$ cat src/rtl/serial_adder_pkg.sv
// Shared definitions for the bit-serial adder: FSM state encoding and counter sizing.
package serial_adder_pkg;

   typedef enum logic [1:0] {
      StIdle = 2'd0,
      StRun  = 2'd1,
      StDone = 2'd2
   } state_e;

   // Bits needed to count 0..value-1, never fewer than one.
   function automatic int unsigned clog2(input int unsigned value);
      int unsigned r;
      r = 0;
      while ((64'd1 << r) < 64'(value)) r++;
      return (r < 1) ? 1 : r;
   endfunction

endpackage

$ cat src/rtl/full_adder_cell.sv
// Combinational one-bit full adder, shared by the serial arithmetic blocks.
module full_adder_cell (
   input  logic a,
   input  logic b,
   input  logic cin,
   output logic s,
   output logic co
);

   assign s  = a ^ b ^ cin;
   assign co = (a & b) | (cin & (a ^ b));

endmodule

$ cat src/rtl/serial_adder.sv
// Bit-serial adder, LSB first, with start/busy/done handshake.
// Define SERIAL_ADD_OVF_EN to add the registered signed-overflow output ovf.
module serial_adder
   import serial_adder_pkg::*;
#(
   parameter int unsigned WIDTH = 8
) (
   input  logic             clk,
   input  logic             rst,
   input  logic             start,
   input  logic [WIDTH-1:0] a,
   input  logic [WIDTH-1:0] b,
   input  logic             cin,
   output logic             busy,
   output logic             done,
   output logic [WIDTH-1:0] sum,
   output logic             cout
`ifdef SERIAL_ADD_OVF_EN
   ,
   output logic             ovf
`endif
);

   localparam int unsigned CW = clog2(WIDTH);
   localparam logic [CW-1:0] LAST = CW'(WIDTH - 1);

   state_e           state;
   logic [WIDTH-1:0] a_sr;
   logic [WIDTH-1:0] b_sr;
   logic [WIDTH-1:0] sum_sr;
   logic [WIDTH-1:0] sum_next;
   logic             carry;
   logic [CW-1:0]    cnt;
   logic             fa_s;
   logic             fa_co;

   full_adder_cell u_fa (
      .a   (a_sr[0]),
      .b   (b_sr[0]),
      .cin (carry),
      .s   (fa_s),
      .co  (fa_co)
   );

   // New bit enters at the MSB so the LSB computed first ends up at bit 0.
   always_comb begin
      sum_next            = sum_sr >> 1;
      sum_next[WIDTH-1]   = fa_s;
   end

   always_ff @(posedge clk) begin
      if (rst) begin
         state  <= StIdle;
         busy   <= 1'b0;
         done   <= 1'b0;
         sum    <= '0;
         cout   <= 1'b0;
`ifdef SERIAL_ADD_OVF_EN
         ovf    <= 1'b0;
`endif
         cnt    <= '0;
         a_sr   <= '0;
         b_sr   <= '0;
         sum_sr <= '0;
         carry  <= 1'b0;
      end else begin
         case (state)
            StIdle, StDone: begin
               done <= 1'b0;
               if (start) begin
                  a_sr  <= a;
                  b_sr  <= b;
                  carry <= cin;
                  cnt   <= '0;
                  busy  <= 1'b1;
                  state <= StRun;
               end else begin
                  state <= StIdle;
               end
            end
            StRun: begin
               a_sr   <= a_sr >> 1;
               b_sr   <= b_sr >> 1;
               sum_sr <= sum_next;
               carry  <= fa_co;
               cnt    <= cnt + CW'(1);
               if (cnt == LAST) begin
                  state <= StDone;
                  busy  <= 1'b0;
                  done  <= 1'b1;
                  sum   <= sum_next;
                  cout  <= fa_co;
`ifdef SERIAL_ADD_OVF_EN
                  // On the MSB step, carry holds the carry into the MSB.
                  ovf   <= carry ^ fa_co;
`endif
               end
            end
            default: state <= StIdle;
         endcase
      end
   end

endmodule
$ cat config.mk
export PLATFORM = asap7
export DESIGN_NAME = serial_adder
export DESIGN_NICKNAME = d
export VERILOG_FILES = /design/src/rtl/serial_adder_pkg.sv /design/src/rtl/full_adder_cell.sv /design/src/rtl/serial_adder.sv
export SDC_FILE = /design/constraint.sdc
export NUM_CORES = 1
export LEC_CHECK = 0
export ABC_CLOCK_PERIOD_IN_PS = 210
export BUFFER_PORTS_ARGS = -buffer_cell BUFx2_ASAP7_75t_R
export CORE_MARGIN = 1.2
export CORE_UTILIZATION = 25
export CORNER = TC
export CTS_CLUSTER_DIAMETER = 10
export CTS_CLUSTER_SIZE = 14
export DETAILED_ROUTE_END_ITERATION = 16
export SYNTH_ARGS = -nofsm -noshare
export SYNTH_HDL_FRONTEND = slang
export SYNTH_SLANG_ARGS = --single-unit
$ cat constraint.sdc
# times in ps, capacitances in fF
create_clock -name clk -period 210 [get_ports clk]
set_input_delay 21 -clock clk [delete_from_list [all_inputs] [get_ports clk]]
set_output_delay 21 -clock clk [all_outputs]
set_load 10 [all_outputs]
==> out/metrics.csv, run 1 <==
metric;value;unit
vias;2079;
fin_nets;278;
whs;0.668;ps
ir_drop;3.58;mV
antennaDiodeCount;0;
clk_latency;56;ps
max_slew.worst_pin.slew;69.3;ps
synth_area_per_cell;0.135;µm²
drive_above_1_share;0.519;
finalCritPeriodShare;0.971;
synthFlopType;DFFHQNx1;
die-area;168;µm²
grt_pass1_vias;1949;
synthArstFlopShare;0;
r2r_slack;6;ps
route.detailed.drc;0;
rows;38;
total_power;489;µW
gp_congestion;0.511;
place_area;31.6;µm²
dp_hpwl;363;µm
clockRootBuffer;BUFx2;
p_per_area;14200;mW/mm²
io_buffers;30;
finalCriticalPeriod;204;ps
synth_top_area_cell;DFFHQNx1;
cp-start-kind;flip-flop;
yosysSeqAreaShare;0.417;
n_fill_cell;505;
viasPerCell;6.22;
whs_endpoint;sum[7];
r2r_end;a_sr[0];
antenna_left;0;
grt_overflow;0;
synth_common_cells;41 x INVx1, 40 x DFFHQNx1, 27 x OA211x2, 19 x OA21x2, 15 x AO32x1;
place_inst;307;
cp.required;256;ps
cts.sink_count;40;
yosysMostFrequentCell;INVx1;
path_class;reg2reg;
initial_core_util;0.259;
clkTransAtPathRegs;42;ps
design.core.area;108;µm²
synth_area_leaders;DFFHQNx1 42%, OA211x2 11%, OA21x2 6.9%;
skew;5.50;ps
path_buf_inv;3;
max_freq;4900;MHz
wl_per_cell;1.61;µm
synth_nets;228;
status;finished clean;
die_w;13.0;µm
io_pins;31;
r2r-start;state[0];
die_y;13.0;µm
syn_inst;207;
p_leak;0.0314;µW
hp-start;rst;
min_path_cells;3;
slew_headroom;0.783;
utilization;0.319;
drtPass1Iterations;3;
cp_slowest_cell;DFFHQNx2;
yosys.area.top_type_share;0.417;
cts_buffer_depth;2;
totalWireLength;537;µm
drv_slew;0;
syn-cell-area;28.0;µm²
grt_first_pass_wirelength;870;µm
hp-class;in2reg;
slowest_delay;81;ps
htree_levels;2;
synth_cell_types;27;
cpLargestDelayFamily;flip-flops;
worstRegToRegCells;5;
drtIter0Drc;56;
design_area;34.4;µm²
layout.cells.non_filler;334;
path_max_fanout;9;
arrival;250;ps
drv_cap;0;
track_usage;0.0390;
numCtsBuffers;5;
finalHoldViolCount;0;
critPathCaptureType;flip-flop;
ys_ff_latch;40;
grt_max_degree;31;
cts_tree;done;
crit_path_start;state[0];
setup_viol;0;
yosysWarnings;1;
crit_path_cell_trace;BUFx6f, INVx5, BUFx4f, AO32x1, OA21x2;
area_growth;23.1;%
through the flow:
| step | worst slack (ps) | TNS, ps |
|---|---|---|
| after floorplan | 13.3 | 0 |
| after global placement | 1.68 | 0 |
| after detailed placement | -3.76 | -25.8 |
| after CTS | 0.496 | 0 |
| after global routing | -0.0627 | -0.0627 |
| final | 6.02 | 0 |
how the worst max path moves through the flow:
stage	cells past startpoint	end
2_1_floorplan	4	cnt[2]
3_3_place_gp	4	sum[6]
3_5_place_dp	4	sum[5]
4_1_cts	4	cout
5_1_grt	5	a_sr[0]
6_report	5	a_sr[0]
what timing repair did:
| item | 4_1_cts | 5_1_grt |
|---|---|---|
| resized for setup | 1 | 4 |
| setup buffers | 1 | 1 |
| pin swaps | 1 | 2 |
| endpoints found under the hold margin | 15 | 1 |
| gates cloned | 0 | 1 |
| hold buffers | 15 | 1 |
| setup endpoints to repair | 8 | 18 |
kinds of logic (layout without fill, tap and decap cells):
| kind of cell | count (synthesis) | count (layout) | share of synthesized area |
|---|---|---|---|
| simple gates | 22 | 23 | 0.0845 |
| buf+inv | 63 | 113 | 0.151 |
| fa+ha+maj | 1 | 1 | 0.00730 |
| compound gates | 81 | 81 | 0.340 |
| flops | 40 | 40 | 0.417 |
final cells by class:
class | instances | area, µm² | area share
clock buffers | 6 | 0.802 | 0.0233
clock inverters | 2 | 0.190 | 0.00551
inverters | 43 | 1.98 | 0.0576
multi-input cells | 105 | 12.4 | 0.359
flip-flops and latches | 40 | 11.7 | 0.339
well taps | 76 | 2.22 | 0.0644
repair buffers | 62 | 5.19 | 0.151
registers in the layout (all words and copies together), names as in the netlist:
signal  cells
carry       1
sum         8
cout        1
b_sr        8
busy        1
sum_sr      7
cnt         3
a_sr        8
done        1
state       2
metal layers:
| metal | share of wire | wire [µm] | GRT usage |
|---|---|---|---|
| M6 | 0 | 0 | 0 |
| M7 | 0 | 0 | 0 |
| M2 | 0.45 | 240 | 0.0948 |
| M4 | 0.097 | 52 | 0.0169 |
| M3 | 0.43 | 231 | 0.0706 |
| M5 | 0.022 | 12 | 0.00908 |
worst reg2reg max path, delay by kind of cell (launching register included):
family                 cells  stage delay [ps]
AOI/OAI and AO/OA          2               48
buffers and inverters      3               66
DFF                        1               81
placed cells by master (no fill, tap or decap), drive strengths merged:
master and instances:
AO22 8, FA 1, AND4 3, AO31 1, AND3 3, AO32 15, AND5 3, NAND2 2
AO21 8, DFFHQN 40, OR5 1, OA31 1, OA211 27, AND2 1, INV 45, AOI211 2
NOR2 10, OA21 19, BUF 68
report_power, final:
group	internal [µW]	switching [µW]
Clock	76.9	85.4
Combinational	44.3	38.4
Sequential	239	4.57
No activity file was read; power rests on OpenSTA's default activity.
==> inputs of run 2 (changes only) <==
--- a/config.mk
+++ b/config.mk
@@ -13,6 +13,7 @@
 export CTS_CLUSTER_DIAMETER = 10
 export CTS_CLUSTER_SIZE = 14
 export DETAILED_ROUTE_END_ITERATION = 16
+export RECOVER_POWER = 100
 export SYNTH_ARGS = -nofsm -noshare
 export SYNTH_HDL_FRONTEND = slang
 export SYNTH_SLANG_ARGS = --single-unit
==> run 2 against run 1 <==
Clock skew increased by 0.12 ps; register-to-register slack about the same; flip-flop and latch count unchanged; non-clock buffer count unchanged.
==> out/metrics.csv, run 2 (synthesized netlist as in run 1, its figures left out) <==
metric;value;unit
tns;0;ps
finalCritPeriodShare;0.972;
place_inst;307;
p_sw_frac;0.263;
final_cell_mix;52 x BUFx2, 41 x INVx1, 39 x DFFHQNx1;
fin_nets;278;
crit_path_cell_trace;BUFx6f, INVx5, BUFx4f, AO32x1, OA21x2;
drtPass1Iterations;3;
htree_levels;2;
clockRootBuffer;BUFx2;
rows;38;
p_leak;0.0313;µW
grt_overflow;0;
initial_core_util;0.259;
p_int;360;µW
max_slew.worst_pin.slew;71.3;ps
numCtsBuffers;5;
cp-start-kind;flip-flop;
drv_slew;0;
grt_max_degree;31;
cts.sink_count;40;
critPathCaptureType;flip-flop;
max_freq;4900;MHz
utilization;0.318;
post-place-ws;-3.76;ps
antenna_left;0;
arrival;250;ps
vias;2067;
ir_drop;3.58;mV
area_growth;23.0;%
power.share.clock;0.332;
combPwrFrac;0.169;
design_area;34.4;µm²
track_usage;0.0390;
layout.cells.non_filler;334;
skew;5.62;ps
seqPwrFrac;0.499;
drv_cap;0;
grt_first_pass_wirelength;870;µm
totalWireLength;539;µm
cp_slowest_cell;DFFHQNx2;
cpLargestDelayFamily;flip-flops;
hp-class;in2reg;
cts_buffer_depth;2;
reg_top3;a_sr: 8 flops, b_sr: 8 flops, sum: 8 flops;
antennaDiodeCount;0;
die-area;168;µm²
setup_viol;0;
io_pins;31;
layout_setup_ws;5.98;ps
p_sw;128;µW
dp_hpwl;363;µm
slew_headroom;0.777;
path_class;reg2reg;
drtIter0Drc;56;
grt_pass1_vias;1949;
clk_latency;56;ps
slowest_delay;81;ps
wl_per_cell;1.61;µm
design.core.area;108;µm²
path_buf_inv;3;
p_per_area;14200;mW/mm²
status;finished clean;
final_common_cell;BUFx2;
viasPerCell;6.19;
die_w;13.0;µm
die_y;13.0;µm
place_area;31.6;µm²
route.detailed.drc;0;
clkTransAtPathRegs;43;ps
path_max_fanout;9;
io_buffers;30;
cp.required;256;ps
drive_above_1_share;0.519;
gp_congestion;0.511;
cts_tree;done;
finalCriticalPeriod;204;ps
finalHoldViolCount;0;
-- run 2: per-stage QoR --
stage	hold slack, ps	power, µW
after floorplan	37.8	319
after global placement	59.6	328
after detailed placement	60.7	328
after CTS	0.162	487
after global routing	0.383	500
final	0.441	489
-- run 2: timing repair --
action	in CTS	in global routing
endpoints found under the hold margin	15	1
setup buffers	1	1
pin swaps	1	2
setup endpoints to repair	8	18
hold buffers	15	1
resized for setup	1	4
cloned	0	1
-- run 2: worst paths after layout --
path	slack, ps	cells after the start	startpoint	end
worst max-delay path	6	5	state[0]	a_sr[0]
worst max register to register	6	5	state[0]	a_sr[0]
worst min register to register	60	1	sum[7]	sum[7]
worst min-delay path	0.4	3	rst	sum[7]
-- run 2: layout make-up --
cell class | count | area [µm²]
tap | 76 | 2.22
clock buffer | 6 | 0.802
timing repair buffer | 62 | 5.18
multi-input combinational | 105 | 12.4
fill | 505 | 73.6
inverter | 43 | 1.98
clock inverter | 2 | 0.190
sequential | 40 | 11.7
-- run 2: per-layer routing --
metal | up-vias | wire, µm | GRT usage
M7 | - | 0 | 0
M6 | 0 | 0 | 0
M5 | 0 | 12 | 0.00908
M4 | 16 | 49 | 0.0169
M3 | 109 | 231 | 0.0706
M2 | 1115 | 246 | 0.0948
M1 | 827 | - | -
-- run 2: power groups by stage --
| stage | clock network [µW] | registers [µW] | logic, µW |
|---|---|---|---|
| 4_1_cts | 164 | 244 | 80.0 |
| 3_3_place_gp | 0 | 254 | 74.0 |
| 6_report | 162 | 244 | 82.8 |
| 5_1_grt | 169 | 244 | 87.0 |
| 3_5_place_dp | 0 | 254 | 74.4 |
| 2_1_floorplan | 0 | 253 | 65.9 |
-- run 2: worst min-delay path, stage by stage --
cell and delay, ps:
BUFx2 18, BUFx3 25, AOI211x1 12
==> inputs of run 3 (changes only) <==
--- a/config.mk
+++ b/config.mk
@@ -13,6 +13,7 @@
 export CTS_CLUSTER_DIAMETER = 10
 export CTS_CLUSTER_SIZE = 14
 export DETAILED_ROUTE_END_ITERATION = 16
+export GPL_TIMING_DRIVEN = 0
 export RECOVER_POWER = 100
 export SYNTH_ARGS = -nofsm -noshare
 export SYNTH_HDL_FRONTEND = slang
==> run 3 against run 2 <==
Clock skew is 0.99 ps lower; sequential share of layout area decreased by 0.45 points; worst hold slack improved by 1.7 ps; first-iteration DRC count is 77% higher; total power down 2.4%; clock power down 9.9%; cell count grew 2.4%; critical path type unchanged.
==> out/metrics.csv, run 3 (synthesized netlist as in run 1, its figures left out) <==
metric;value;unit
status;finished clean;
reg_top3;a_sr: 8 flops, b_sr: 8 flops, sum: 8 flops;
skew;4.63;ps
grt_pass1_vias;1832;
fin_nets;286;
combPwrFrac;0.185;
drv_slew;0;
dp_hpwl;377;µm
drtIter0Drc;99;
rows;38;
design.core.area;108;µm²
wl_per_cell;1.55;µm
clockRootBuffer;BUFx2;
final_cell_mix;63 x BUFx2, 41 x INVx1, 40 x DFFHQNx1;
final_common_cell;BUFx2;
dr_wl_m3;230;µm
p_per_area;13700;mW/mm²
setup_viol;0;
track_usage;0.0393;
route.detailed.drc;0;
seqPwrFrac;0.509;
grt_first_pass_wirelength;862;µm
antennaDiodeCount;0;
finalCritPeriodShare;0.976;
die_y;13.0;µm
area_growth;24.6;%
multi_input_area;12.1;µm²
tns;0;ps
drv_cap;0;
p_int;354;µW
vias;2039;
n_fill_cell;496;
io_pins;31;
totalWireLength;529;µm
cts_buffer_depth;2;
place_area;32.3;µm²
io_buffers;29;
path_max_fanout;2;
cts_tree;done;
clk_latency;54;ps
whs;2.10;ps
viasPerCell;5.96;
antenna_left;0;
ir_drop;4.71;mV
critPathCaptureType;flip-flop;
wl_m2;238;µm
finalHoldViolCount;0;
die-area;168;µm²
cp.required;254;ps
initial_core_util;0.259;
clkTransAtPathRegs;38;ps
cp-start-kind;flip-flop;
power.share.clock;0.306;
numCtsBuffers;5;
wl_m4;47;µm
drive_above_1_share;0.530;
arrival;249;ps
htree_levels;2;
die_w;13.0;µm
slew_headroom;0.830;
max_slew.worst_pin.slew;54.5;ps
hp-class;in2reg;
gp_congestion;0.515;
cts.sink_count;40;
grt_max_degree;14;
final-seq-area;11.7;µm²
path_class;reg2reg;
p_sw;123;µW
design_area;34.8;µm²
grt_overflow;0;
p_sw_frac;0.257;
drtPass1Iterations;4;
p_leak;0.0321;µW
max_freq;4880;MHz
finalCriticalPeriod;205;ps
==> run 3: final cells by class <==
class,count,share of cell area
buffer,20,0.0653
tap,76,0.0636
sequential,40,0.335
clock inverter,1,0.00293
inverter,43,0.0565
timing repair buffer,51,0.108
clock buffer,7,0.0222
multi-input combinational,104,0.347
==> run 3: power groups by stage <==
stage | logic (µW) | registers [µW] | clock network [µW]
6_report | 88.4 | 243 | 146
5_1_grt | 93.1 | 243 | 154
4_1_cts | 82.7 | 243 | 147
3_5_place_dp | 79.5 | 253 | 0
3_3_place_gp | 79.1 | 253 | 0
2_1_floorplan | 65.9 | 253 | 0
==> run 3: worst max-delay path, cell delays in order (launching register included) <==
cell and delay [ps]:
DFFHQNx1 56, INVx1 19, FAx1 57, BUFx3 29
INVx1 8, OA211x2 25
==> run 3: worst paths after layout <==
path	startpoint	to	slack [ps]	cells after the start
worst min register to register	sum[7]	sum[7]	57	1
worst min-delay path	a[6]	a_sr[6]	2	3
worst max register to register	carry	sum_sr[7]	5	5
worst max-delay path	carry	sum_sr[7]	5	5
==> run 3: what timing repair did <==
action,4_1_cts,5_1_grt
setup buffers,0,3
setup endpoints to repair,0,10
gates resized for setup,0,1
hold buffers,9,10
endpoints found under the hold margin,16,10
==> run 3: metal layers <==
layer / vias to the layer above / global-route usage / part of all wire
M4: 16 / 0.0174 / 0.089
M6: 0 / 0 / 0
M2: 1069 / 0.101 / 0.45
M3: 115 / 0.0668 / 0.43
M7: - / 0 / 0
M1: 839 / - / -
M5: 0 / 0.00859 / 0.025
==> run 3: stage by stage <==
stage	power [µW]	instances	worst slack (ps)	utilization
finish	477	342	5.10	0.322
global route	491	342	-2.18	0.322
CTS	473	329	1.83	0.313
detailed placement	333	312	2.16	0.299
global placement	332	312	2.15	0.299
floorplan	319	207	13.3	-
